<file path="config.mk">
export PLATFORM = asap7
export DESIGN_NAME = inst_mem_loader
export DESIGN_NICKNAME = d
export VERILOG_FILES = /design/src/rtl/inst_mem_loader.sv
export SDC_FILE = /design/constraint.sdc
export NUM_CORES = 1
export LEC_CHECK = 0
export ABC_AREA = 0
export BUFFER_PORTS_ARGS = -buffer_cell BUFx3_ASAP7_75t_R
export CAP_MARGIN = 25
export CORE_AREA = 2 2 16.8 17
export CORNER = TC
export DETAILED_ROUTE_END_ITERATION = 16
export DIE_AREA = 0 0 18.8 19
export SYNTH_ARGS = -nofsm -noshare
export SYNTH_HDL_FRONTEND = slang
export SYNTH_SLANG_ARGS = --single-unit
</file>
<file path="constraint.sdc">
# times in ps, capacitances in fF
create_clock -name clk_i -period 404 [get_ports clk_i]
set_input_delay 40.4 -clock clk_i [delete_from_list [all_inputs] [get_ports clk_i]]
set_output_delay 40.4 -clock clk_i [all_outputs]
set_load 2 [all_outputs]
</file>
<file path="src/rtl/inst_mem_loader.sv">
// Streams instruction words into instruction memory, then releases the scalar core from reset.
// Optional trailer-checksum verification is enabled by defining LOADER_CHECKSUM_EN.
module inst_mem_loader #(
  parameter int ADDR_W = 16,
  parameter int CNT_W  = 16
) (
  input  logic              clk_i,
  input  logic              rstn_i,
  input  logic              start_i,
  input  logic [ADDR_W-1:0] base_addr_i,
  input  logic [CNT_W-1:0]  word_count_i,
  input  logic              s_valid_i,
  input  logic [31:0]       s_data_i,
  output logic              s_ready_o,
  output logic              inst_we_o,
  output logic [ADDR_W-1:0] inst_addr_o,
  output logic [31:0]       instruction_o,
  output logic              core_rstn_o,
  output logic              busy_o,
  output logic              done_o,
  output logic              error_o,
  output logic [1:0]        state_o
);

  // Handshake: a word transfers on a rising edge where s_valid_i & s_ready_o;
  // s_valid_i may toggle freely and s_ready_o depends only on the state register.
  // state_o encoding: 0 IDLE, 1 LOAD, 2 CHECK, 3 RUN.
`ifdef LOADER_CHECKSUM_EN
  typedef enum logic [1:0] {IDLE = 2'd0, LOAD = 2'd1, CHECK = 2'd2, RUN = 2'd3} state_t;
`else
  typedef enum logic [1:0] {IDLE = 2'd0, LOAD = 2'd1, RUN = 2'd3} state_t;
`endif

  state_t            state;
  logic [ADDR_W-1:0] addr;
  logic [CNT_W-1:0]  count;
  logic              hs;
  logic              start_ok;
  logic [ADDR_W-1:0] base_aligned;
`ifdef LOADER_CHECKSUM_EN
  logic [31:0]       csum;
`endif

`ifdef LOADER_CHECKSUM_EN
  assign s_ready_o = (state == LOAD) || (state == CHECK);
`else
  assign s_ready_o = (state == LOAD);
`endif
  assign busy_o       = s_ready_o;
  assign state_o      = state;
  assign hs           = s_valid_i & s_ready_o;
  assign start_ok     = start_i && (word_count_i != '0);
  assign base_aligned = {base_addr_i[ADDR_W-1:2], 2'b00};

  always_ff @(posedge clk_i or negedge rstn_i) begin
    if (!rstn_i) begin
      state         <= IDLE;
      addr          <= '0;
      count         <= '0;
      inst_we_o     <= 1'b0;
      inst_addr_o   <= '0;
      instruction_o <= '0;
      core_rstn_o   <= 1'b0;
      done_o        <= 1'b0;
      error_o       <= 1'b0;
`ifdef LOADER_CHECKSUM_EN
      csum          <= '0;
`endif
    end else begin
      inst_we_o <= 1'b0;
      done_o    <= 1'b0;
      error_o   <= 1'b0;
      case (state)
        IDLE: begin
          if (start_ok) begin
            state <= LOAD;
            addr  <= base_aligned;
            count <= word_count_i;
`ifdef LOADER_CHECKSUM_EN
            csum  <= '0;
`endif
          end else if (start_i) begin
            error_o <= 1'b1;
          end
        end
        LOAD: begin
          if (hs) begin
            inst_we_o     <= 1'b1;
            inst_addr_o   <= addr;
            instruction_o <= s_data_i;
            addr          <= addr + ADDR_W'(4);
            count         <= count - CNT_W'(1);
`ifdef LOADER_CHECKSUM_EN
            csum          <= csum ^ s_data_i;
            if (count == CNT_W'(1)) state <= CHECK;
`else
            if (count == CNT_W'(1)) state <= RUN;
`endif
          end
        end
`ifdef LOADER_CHECKSUM_EN
        CHECK: begin
          if (hs) begin
            if (s_data_i == csum) begin
              state <= RUN;
            end else begin
              state   <= IDLE;
              error_o <= 1'b1;
            end
          end
        end
`endif
        RUN: begin
          // The core is released one cycle after entering RUN, so it never
          // overlaps the final instruction write.
          if (start_ok) begin
            state       <= LOAD;
            addr        <= base_aligned;
            count       <= word_count_i;
            core_rstn_o <= 1'b0;
`ifdef LOADER_CHECKSUM_EN
            csum        <= '0;
`endif
          end else begin
            if (start_i) error_o <= 1'b1;
            if (!core_rstn_o) begin
              core_rstn_o <= 1'b1;
              done_o      <= 1'b1;
            end
          end
        end
        default: state <= IDLE;
      endcase
    end
  end

endmodule

</file>
==> summary.md, run 1 <==
| Metric | Value |
|---|---|
| Required @ worst endpoint | `364 ps` |
| Clock tree buffer depth | `2` |
| Top cells by area, synth | `DFFASRHQNx1, AO21x1, AND2x2` |
| Initial DRC Count | `150` |
| Vias per cell | `6.40` |
| Register area share after synthesis | `48.6%` |
| Post-synthesis adder-cell area fraction | `0%` |
| Antenna cell count | `0` |
| Average size of a mapped cell | `0.141 sq um` |
| Count of cell types in the netlist | `37` |
| First-pass GRT wire length | `2.49 mm` |
| Xor and xnor area share after synthesis | `0.251%` |
| Initial DRT Pass Iterations | `4` |
| CP Capture Type | `output port` |
| # rows | `54` |
| Setup TNS | `0 ps` |
| Synth Cell Area | `64.0 sq um` |
| Fin area | `81.9 sq um` |
| Core area | `215 sq um` |
| Max IR drop VDD | `0.00165 V` |
| Initial Util | `29.8%` |
| HPWL Detailed | `1.22 mm` |
| CTS root buffer | `BUFx4` |
| Compound-cell area share of the yosys netlist | `24.4%` |
| HP Class | `in -> reg` |
| Io pins | `124` |
| Layout Area Growth over Synthesis | `28.0%` |
| DRC violations left | `0` |
| Ys flop type | `DFFASRHQNx1` |
| Cells after Synth | `453` |
| Vias in the first global route | `4537` |
| Final hold violation count | `0` |
| Final nets | `726` |
| Worst Clk Skew | `4.65 ps` |
| Drt total wl | `1.62 mm` |
| Pin count of the biggest net entering global routing | `51` |
| Placer Congestion | `0.531` |
| Largest family of logic cells by synthesized area | `compound AO/OA/AOI/OAI gates` |
| Routed WL per cell | `2.11 microns` |
| Max_slew headroom | `44.5%` |
| Power Total | `675 uW` |
| Die W | `18.8 microns` |
| Pwr Density | `8240 nW/um^2` |
| Htree depth | `3` |
| Share of cells above drive strength 1 | `35.3%` |
| Achievable frequency | `2940 MHz` |
| Clk slew on worst S/H paths | `23 ps` |
| Async SR Flop Fraction | `100%` |
| Global route overflow | `0` |
| Cell taking the most area after synthesis | `DFFASRHQNx1` |
| Static Leak | `60.7 nW` |
| Clk sinks | `82` |
| Total track usage | `5.40%` |
| WS Path Type | `reg -> out` |
| CTS tree | `built` |
| Count leader, synth | `DFFASRHQNx1` |
| Simple-gate portion of the synthesized area | `17.2%` |
| Slew Viols, Final | `0` |
| Status | `finished, final reports clean` |
| Count of final setup violators | `0` |
| Clock Latency Late Sink | `64 ps` |
| Via Count | `4915` |
| Post-DP Area | `79.5 sq um` |
| Syn. warnings | `1` |
| Max cap viols | `0` |
| RSZ-0062 raised after global routing | `false` |
| Post-synth top cells | `DFFASRHQNx1, INVx1, AO21x1` |
| Post-synth top area share | `48.6%` |
| Die Ht | `19 microns` |
| Post-synthesis register bit count | `82` |
| CP arrival | `300 ps` |
| Utilization after layout | `38.1%` |
| Min cycle time layout | `340 ps` |
| Number of buffers created by CTS | `9` |
| Worst-path fanout max | `30` |
| Crit start category | `flop` |
| # port buffers | `119` |
| DRT antenna net count | `0` |
| Die area | `357 sq um` |
| Worst Tran Pin Value | `178 ps` |
| Crit share post-route | `84.2%` |
-- path summary, 6_finish.rpt --
kind                                             from  cells past startpoint                    endpoint  slack [ps]
max in group asynchronous                      rstn_i                      3  inst_addr_o[5]$_DFFE_PN0P_         274
setup reg to reg               state_o[0]$_DFFE_PN0P_                      7         addr[7]$_DFFE_PN0P_          69
setup / recovery               state_o[0]$_DFFE_PN0P_                      5                   s_ready_o          64
hold reg to reg            inst_addr_o[2]$_DFFE_PN0P_                      1  inst_addr_o[2]$_DFFE_PN0P_          58
hold / removal                        base_addr_i[11]                      4        addr[11]$_DFFE_PN0P_           9
min in group asynchronous                      rstn_i                      2       count[10]$_DFFE_PN0P_          14
-- worst max-delay path, stage by stage (launching register included) --
cell and delay (ps):
DFFASRHQNx1 81, INVx1 25, NAND2x1 15, INVx1 18
BUFx3 56, BUFx3 36
-- cell families after synthesis --
| group | after synthesis |
|---|---|
| flip-flops | 82 |
| other | 2 |
| AO/OA/AOI/OAI | 141 |
| AND/OR/NAND/NOR | 119 |
| XOR/XNOR | 1 |
| buffers and inverters | 108 |
-- report_power, final --
part           leakage (nW)  total [mW]  internal (mW)  switching (mW)
Sequential             14.7       0.329          0.276          0.0526
Clock                  1.59       0.133         0.0578          0.0752
Combinational          44.4       0.214          0.113           0.101
Total                  60.7       0.675          0.447           0.229
-- final cells by class --
cell class | count | area [sq um]
Sequential cell | 82 | 31.1
Fill cell | 1062 | 133
Timing Repair Buffer | 144 | 12.6
Multi-Input combinational cell | 261 | 26.8
Tap cell | 108 | 3.15
Tie cell | 84 | 3.67
Inverter | 76 | 3.34
Clock buffer | 13 | 1.34
-- per-layer routing --
layer	GRT usage [%]	share of wire [%]	wire length, microns
M2	12.2	39	631
M4	2.26	11	182
M6	0	0	0
M7	0	0	0
M3	10.4	46	748
M5	1.67	3.8	62
-- metrics by stage --
step                hold WS [ps]  cells  setup slack, ps
floorplan                   19.2    535              105
global placement            58.3    740             76.4
detailed placement          60.2    740             72.5
CTS                         2.41    767             61.7
global route                3.73    768             46.0
finish                      9.22    768             63.6
-- layout by cell type (no fill, tap or decap), drive strengths merged, types with 17 or more instances in the layout --
cell	count
OA21	23
NAND2	18
TIEHI	82
AND3	20
AO21	54
AOI22	17
DFFASRHQN	82
INV	76
BUF	157
AND2	40
-- registers in the layout (all words and copies together), names as in the netlist --
signal and count:
instruction_o 32, count 16, addr 14, inst_addr_o 14
state_o 2, core_rstn_o 1, done_o 1, error_o 1
inst_we_o 1
-- what timing repair did --
action / CTS / global route
hold endpoints to repair: 15 / 1
hold buffers: 14 / 1
setup buffers: 0 / 0
gates resized for setup: 0 / 0
Note: power is estimated with default switching activity, not from simulation.
==> run 2, diff against run 1 <==
clock period = 290 ps   (was 404 ps; I/O delays follow)
==> summary.md, run 2 (same netlist as run 1, synthesis figures left out) <==
| Metric | Value |
|---|---|
| Count of final setup violators | `0 (unchanged)` |
| DR WL M3 | `765 microns (+2.3%)` |
| WHS Path Cells | `4 (unchanged)` |
| Reg2Reg Setup Slack | `15 ps (-54 ps)` |
| Fillers | `1087 (+2.4%)` |
| Vias in the first global route | `4962 (+9.4%)` |
| RSZ-0062 raised after global routing | `true` |
| DRC violations left | `0 (unchanged)` |
| Via Count | `5301 (+7.9%)` |
| Crit start category | `flop` |
| Vias per cell | `6.27 (-2.1%)` |
| Global route overflow | `0 (unchanged)` |
| CP Capture Type | `output port` |
| Reg2reg path depth | `6 (-1)` |
| Max_slew headroom | `64.0% (+20 points)` |
| WS Path Type | `reg -> out` |
| Required @ worst endpoint | `261 ps (-103 ps)` |
| Routed length on M4 | `185 microns (+1.6%)` |
| Total track usage | `5.61% (+0.21 points)` |
| Initial Util | `29.8% (unchanged)` |
| CTS tree | `built` |
| Initial DRC Count | `110 (-27%)` |
| Die area | `357 sq um (unchanged)` |
| Static Leak | `68.7 nW (+13%)` |
| Placed cells | `762 (+3.0%)` |
| Worst Clk Skew | `4.33 ps (-0.316 ps)` |
| Most common cell after layout, fill and taps aside | `BUFx3` |
| Routed WL per cell | `1.96 microns (-7.3%)` |
| Worst-path fanout max | `30 (unchanged)` |
| CP arrival | `252 ps (-48 ps)` |
| Number of buffers created by CTS | `9 (unchanged)` |
| # port buffers | `119 (unchanged)` |
| Clock tree buffer depth | `2 (unchanged)` |
| Min cycle time layout | `281 ps` |
| Status | `finished, final reports clean` |
| Die W | `18.8 microns (unchanged)` |
| Slew Viols, Final | `0 (unchanged)` |
| CTS root buffer | `BUFx4` |
| HP Class | `in -> reg` |
| Non-filler cells, final | `846 (+10%)` |
| Io pins | `124 (unchanged)` |
| Final hold slack | `2.30 ps (-6.92 ps)` |
| Core area | `215 sq um (unchanged)` |
| Drt total wl | `1.66 mm (+2.2%)` |
| Crit share post-route | `96.8%` |
| Max reg flops | `32 (unchanged)` |
| Final nets | `802 (+10%)` |
| Clk slew on worst S/H paths | `25 ps (about the same)` |
| Die Ht | `19 microns (unchanged)` |
| Pin count of the biggest net entering global routing | `45 (-12%)` |
| Initial DRT Pass Iterations | `2 (-2)` |
| Clk sinks | `82 (unchanged)` |
| Max IR drop VDD | `0.00237 V (+43%)` |
| Pwr Density | `11300 nW/um^2 (+36%)` |
| Share of cells above drive strength 1 | `42.4% (+7.1 points)` |
| Placer Congestion | `0.529 (-0.34%)` |
| Biggest regs | `instruction_o (32), count (16)` |
| Commonest cells after routing, fill and taps aside | `BUFx3, DFFASRHQNx1, TIEHIx1, INVx1, BUFx2` |
| Worst Tran Pin Value | `115 ps (-62.5 ps)` |
| Final hold violation count | `0 (unchanged)` |
| Achievable frequency | `3560 MHz` |
| Antenna cell count | `0 (unchanged)` |
| DRT antenna net count | `0 (unchanged)` |
| HPWL Detailed | `1.27 mm (+4.2%)` |
| Max cap viols | `0 (unchanged)` |
| First-pass GRT wire length | `2.60 mm (+4.3%)` |
| # rows | `54 (unchanged)` |
| Power Total | `994 uW (+47%)` |
| Clock Latency Late Sink | `63 ps (about the same)` |
| M2 Routed Length | `640 microns (+1.4%)` |
| Htree depth | `3 (unchanged)` |
| Biggest register | `instruction_o` |
| Layout Area Growth over Synthesis | `38.1%` |
## run 2: cell types whose count changed in the layout (fill, tap and decap cells not counted)
cell / delta
BUFx6f: +4
BUFx2: +50
INVx3: +3
BUFx3: +21
INVx2: +1
BUFx10: +1
INVx1: -2
## run 2: final timing paths
path / startpoint / to
max: state_o[0]$_DFFE_PN0P_ / s_ready_o
min: base_addr_i[5] / addr[5]$_DFFE_PN0P_
max reg2reg: state_o[1]$_DFFE_PN0P_ / addr[7]$_DFFE_PN0P_
min reg2reg: inst_addr_o[2]$_DFFE_PN0P_ / inst_addr_o[2]$_DFFE_PN0P_
max in group asynchronous: rstn_i / inst_addr_o[3]$_DFFE_PN0P_
min in group asynchronous: rstn_i / instruction_o[0]$_DFFE_PN0P_
## run 2: area by class of cell
type | instances | area (sq um) | area share (%)
flip-flops and latches | 82 | 31.1 | 35.2
inverters | 76 | 3.38 | 3.83
clock buffers | 13 | 1.34 | 1.52
well taps | 108 | 3.15 | 3.56
tie cells | 84 | 3.67 | 4.16
multi-input cells | 261 | 26.8 | 30.3
clock inverters | 2 | 0.146 | 0.165
repair buffers | 220 | 18.8 | 21.3
## run 2: metrics by stage
| stage | setup slack (ps) | instance area, sq um | utilization [%] | TNS (ps) |
|---|---|---|---|---|
| final | 9.24 | 88.4 | 41.1 | 0 |
| after floorplan | 2.47 | 67.6 | - | 0 |
| after global routing | -0.694 | 88.4 | 41.1 | -1.39 |
| after detailed placement | -4.35 | 81.7 | 38.0 | -78.3 |
| after CTS | 1.63 | 88.1 | 41.0 | 0 |
| after global placement | -4.54 | 81.7 | 38.0 | -61.0 |
## run 2: layer usage
metal  GRT usage, %  part of all wire (%)  vias to the layer above
M7                0                     0                        -
M6                0                     0                        0
M5             1.98                   4.1                        0
M4             2.06                    11                       57
M3             10.7                    46                      337
M2             12.9                    39                     2894
M1                -                     -                     2013
## run 2: where the power goes
| group | internal, mW | switching [mW] |
|---|---|---|
| sequential | 0.384 | 0.0455 |
| combinational | 0.195 | 0.178 |
| clock | 0.0832 | 0.109 |
## run 2: critical path, cell delays in order, from the launching register on
cell and delay, ps:
DFFASRHQNx1 72, INVx2 13, NAND2x1 19, INVx2 13, BUFx10 32, BUFx3 30
## run 2: timing repair
| item | in CTS | in global routing |
|---|---|---|
| hold buffers | 64 | 1 |
| pin swaps | 0 | 1 |
| endpoints found under the setup margin | 41 | 3 |
| setup buffers | 2 | 2 |
| endpoints found under the hold margin | 77 | 1 |
| gates resized for setup | 1 | 2 |
==> run 3, diff against run 2 <==
HOLD_SLACK_MARGIN = 15.0   (was default)
==> summary.md, run 3 (same netlist as run 1, synthesis figures left out) <==
| Metric | Value |
|---|---|
| Status | `finished, final reports clean` |
| CP Capture Type | `output port` |
| Htree depth | `3 (unchanged)` |
| RSZ-0062 raised after global routing | `true` |
| Initial DRC Count | `108 (-1.8%)` |
| CTS root buffer | `BUFx4` |
| Core area | `215 sq um (unchanged)` |
| Pwr Density | `10900 nW/um^2 (-2.9%)` |
| Final nets | `855 (+6.6%)` |
| Vias in the first global route | `5259 (+6.0%)` |
| HP Class | `in -> reg` |
| Crit share post-route | `96.3% (-0.51 points)` |
| Initial DRT Pass Iterations | `4 (+2)` |
| HPWL Detailed | `1.27 mm (unchanged)` |
| Fin worst setup slack | `10.7 ps (+1.47 ps)` |
| Worst Tran Pin Value | `114 ps (-0.921 ps)` |
| Routed WL per cell | `1.90 microns (-3.3%)` |
| FF+latch area | `31.1 sq um (unchanged)` |
| # rows | `54 (unchanged)` |
| Crit start category | `flop` |
| Critical path, cell by cell | `INVx2, NAND2x1, INVx2, BUFx10, BUFx3` |
| Max cap viols | `0 (unchanged)` |
| Multi-input logic area | `26.8 sq um (unchanged)` |
| Post-DP Area | `81.7 sq um (unchanged)` |
| DRT antenna net count | `0 (unchanged)` |
| Number of buffers created by CTS | `9 (unchanged)` |
| DRC violations left | `0 (unchanged)` |
| Worst-path fanout max | `30 (unchanged)` |
| Count of final setup violators | `0 (unchanged)` |
| Achievable frequency | `3580 MHz (+0.53%)` |
| Clock tree buffer depth | `2 (unchanged)` |
| Setup TNS | `0 ps (unchanged)` |
| Final hold violation count | `0 (unchanged)` |
| CP Buf/Inv Count | `4 (unchanged)` |
| CTS tree | `built` |
| Biggest regs | `instruction_o (32), count (16)` |
| Placer Congestion | `0.529 (unchanged)` |
| Global route overflow | `0 (unchanged)` |
| Fillers | `1085 (-0.18%)` |
| WS Path Type | `reg -> out` |
| Share of cells above drive strength 1 | `46.3% (+3.9 points)` |
| CP max stage cell | `DFFASRHQNx1` |
| Required @ worst endpoint | `261 ps (about the same)` |
| Die area | `357 sq um (unchanged)` |
| Pin count of the biggest net entering global routing | `45 (unchanged)` |
| CP arrival | `250 ps (about the same)` |
| Top Family by Delay on Critical Path | `buffers and inverters` |
| Commonest cells after routing, fill and taps aside | `BUFx3, BUFx2, DFFASRHQNx1, TIEHIx1, INVx1` |
| Die Ht | `19 microns (unchanged)` |
| Slew Viols, Final | `0 (unchanged)` |
| Clk slew on worst S/H paths | `25 ps (about the same)` |
| Static Leak | `72.4 nW (+5.4%)` |
| First-pass GRT wire length | `2.70 mm (+4.0%)` |
| Max IR drop VDD | `0.00238 V (+0.29%)` |
| Max reg flops | `32 (unchanged)` |
| Io pins | `124 (unchanged)` |
| Worst Clk Skew | `4.29 ps (-0.0431 ps)` |
| Antenna cell count | `0 (unchanged)` |
| Cell repeated most along the worst path | `INVx2` |
| Clk sinks | `82 (unchanged)` |
| Via Count | `5528 (+4.3%)` |
| Crit path largest cell delay | `72 ps (about the same)` |
| Non-filler cells, final | `899 (+6.3%)` |
| Utilization after layout | `42.9% (+1.8 points)` |
| Total track usage | `5.82% (+0.20 points)` |
| Clock Latency Late Sink | `64 ps (about the same)` |
| Die W | `18.8 microns (unchanged)` |
| Biggest register | `instruction_o` |
| Max_slew headroom | `64.3% (+0.29 points)` |
| Initial Util | `29.8% (unchanged)` |
| Min cycle time layout | `279 ps (-1.47 ps)` |
| Vias per cell | `6.15 (-1.9%)` |
| # port buffers | `119 (unchanged)` |
| Placement Setup Slack | `-4.35 ps (unchanged)` |
| Placed cells | `762 (unchanged)` |
| Drt total wl | `1.71 mm (+2.8%)` |
| Fin area | `92.3 sq um (+4.4%)` |
| Most common cell after layout, fill and taps aside | `BUFx3` |
| Layout Area Growth over Synthesis | `44.2%` |
[run 3: changes by cell type in the layout (fill, tap and decap cells not counted), sizes merged]
cell  before  now
BUF      233  286
[run 3: metrics by stage]
step,total power [mW],hold slack (ps)
2_1_floorplan,0.661,7.84
3_3_place_gp,0.792,41.5
4_1_cts,1.02,15.1
3_5_place_dp,0.797,41.9
5_1_grt,1.05,15.1
6_report,1.01,19.0
[run 3: timing repair]
item / CTS / global route
hold buffers: 115 / 3
pin swaps: 0 / 1
setup buffers: 2 / 2
resized for setup: 1 / 4
hold endpoints to repair: 88 / 3
endpoints found under the setup margin: 41 / 4
[run 3: where the power goes]
part | internal [mW] | switching (mW) | leakage, nW
clock network | 0.0831 | 0.109 | 1.74
registers | 0.384 | 0.0457 | 14.7
logic | 0.206 | 0.181 | 56.0
total | 0.673 | 0.336 | 72.4
[run 3: worst min-delay path, cell delays in order]
cell and delay, ps:
BUFx2 15, BUFx3 16, BUFx2 18, OAI21x1 13, AOI22x1 9
[run 3: final timing paths]
| kind | from | to | slack, ps | cells after the start |
|---|---|---|---|---|
| min in group asynchronous | rstn_i | instruction_o[0]$_DFFE_PN0P_ | 23 | 5 |
| max in group asynchronous | rstn_i | inst_addr_o[3]$_DFFE_PN0P_ | 210 | 5 |
| setup / recovery | state_o[0]$_DFFE_PN0P_ | s_ready_o | 11 | 5 |
| hold / removal | base_addr_i[9] | addr[9]$_DFFE_PN0P_ | 19 | 5 |
| setup reg to reg | state_o[0]$_DFFE_PN0P_ | addr[3]$_DFFE_PN0P_ | 12 | 8 |
| hold reg to reg | inst_addr_o[2]$_DFFE_PN0P_ | inst_addr_o[2]$_DFFE_PN0P_ | 57 | 1 |
[run 3: layout make-up]
| type | instances | area share (%) |
|---|---|---|
| Tie cell | 84 | 3.98 |
| Timing Repair Buffer | 273 | 24.6 |
| Tap cell | 108 | 3.41 |
| Clock inverter | 2 | 0.158 |
| Clock buffer | 13 | 1.45 |
| Inverter | 76 | 3.66 |
| Sequential cell | 82 | 33.7 |
| Multi-Input combinational cell | 261 | 29.0 |
[run 3: metal layers]
metal  routed length (microns)  GRT usage, %  vias up
M5                          64          1.90        0
M4                         197          2.06       62
M3                         805          11.4      372
M6                           0             0        0
M2                         636          13.1     2975
M7                           0             0        -
M1                           -             -     2119
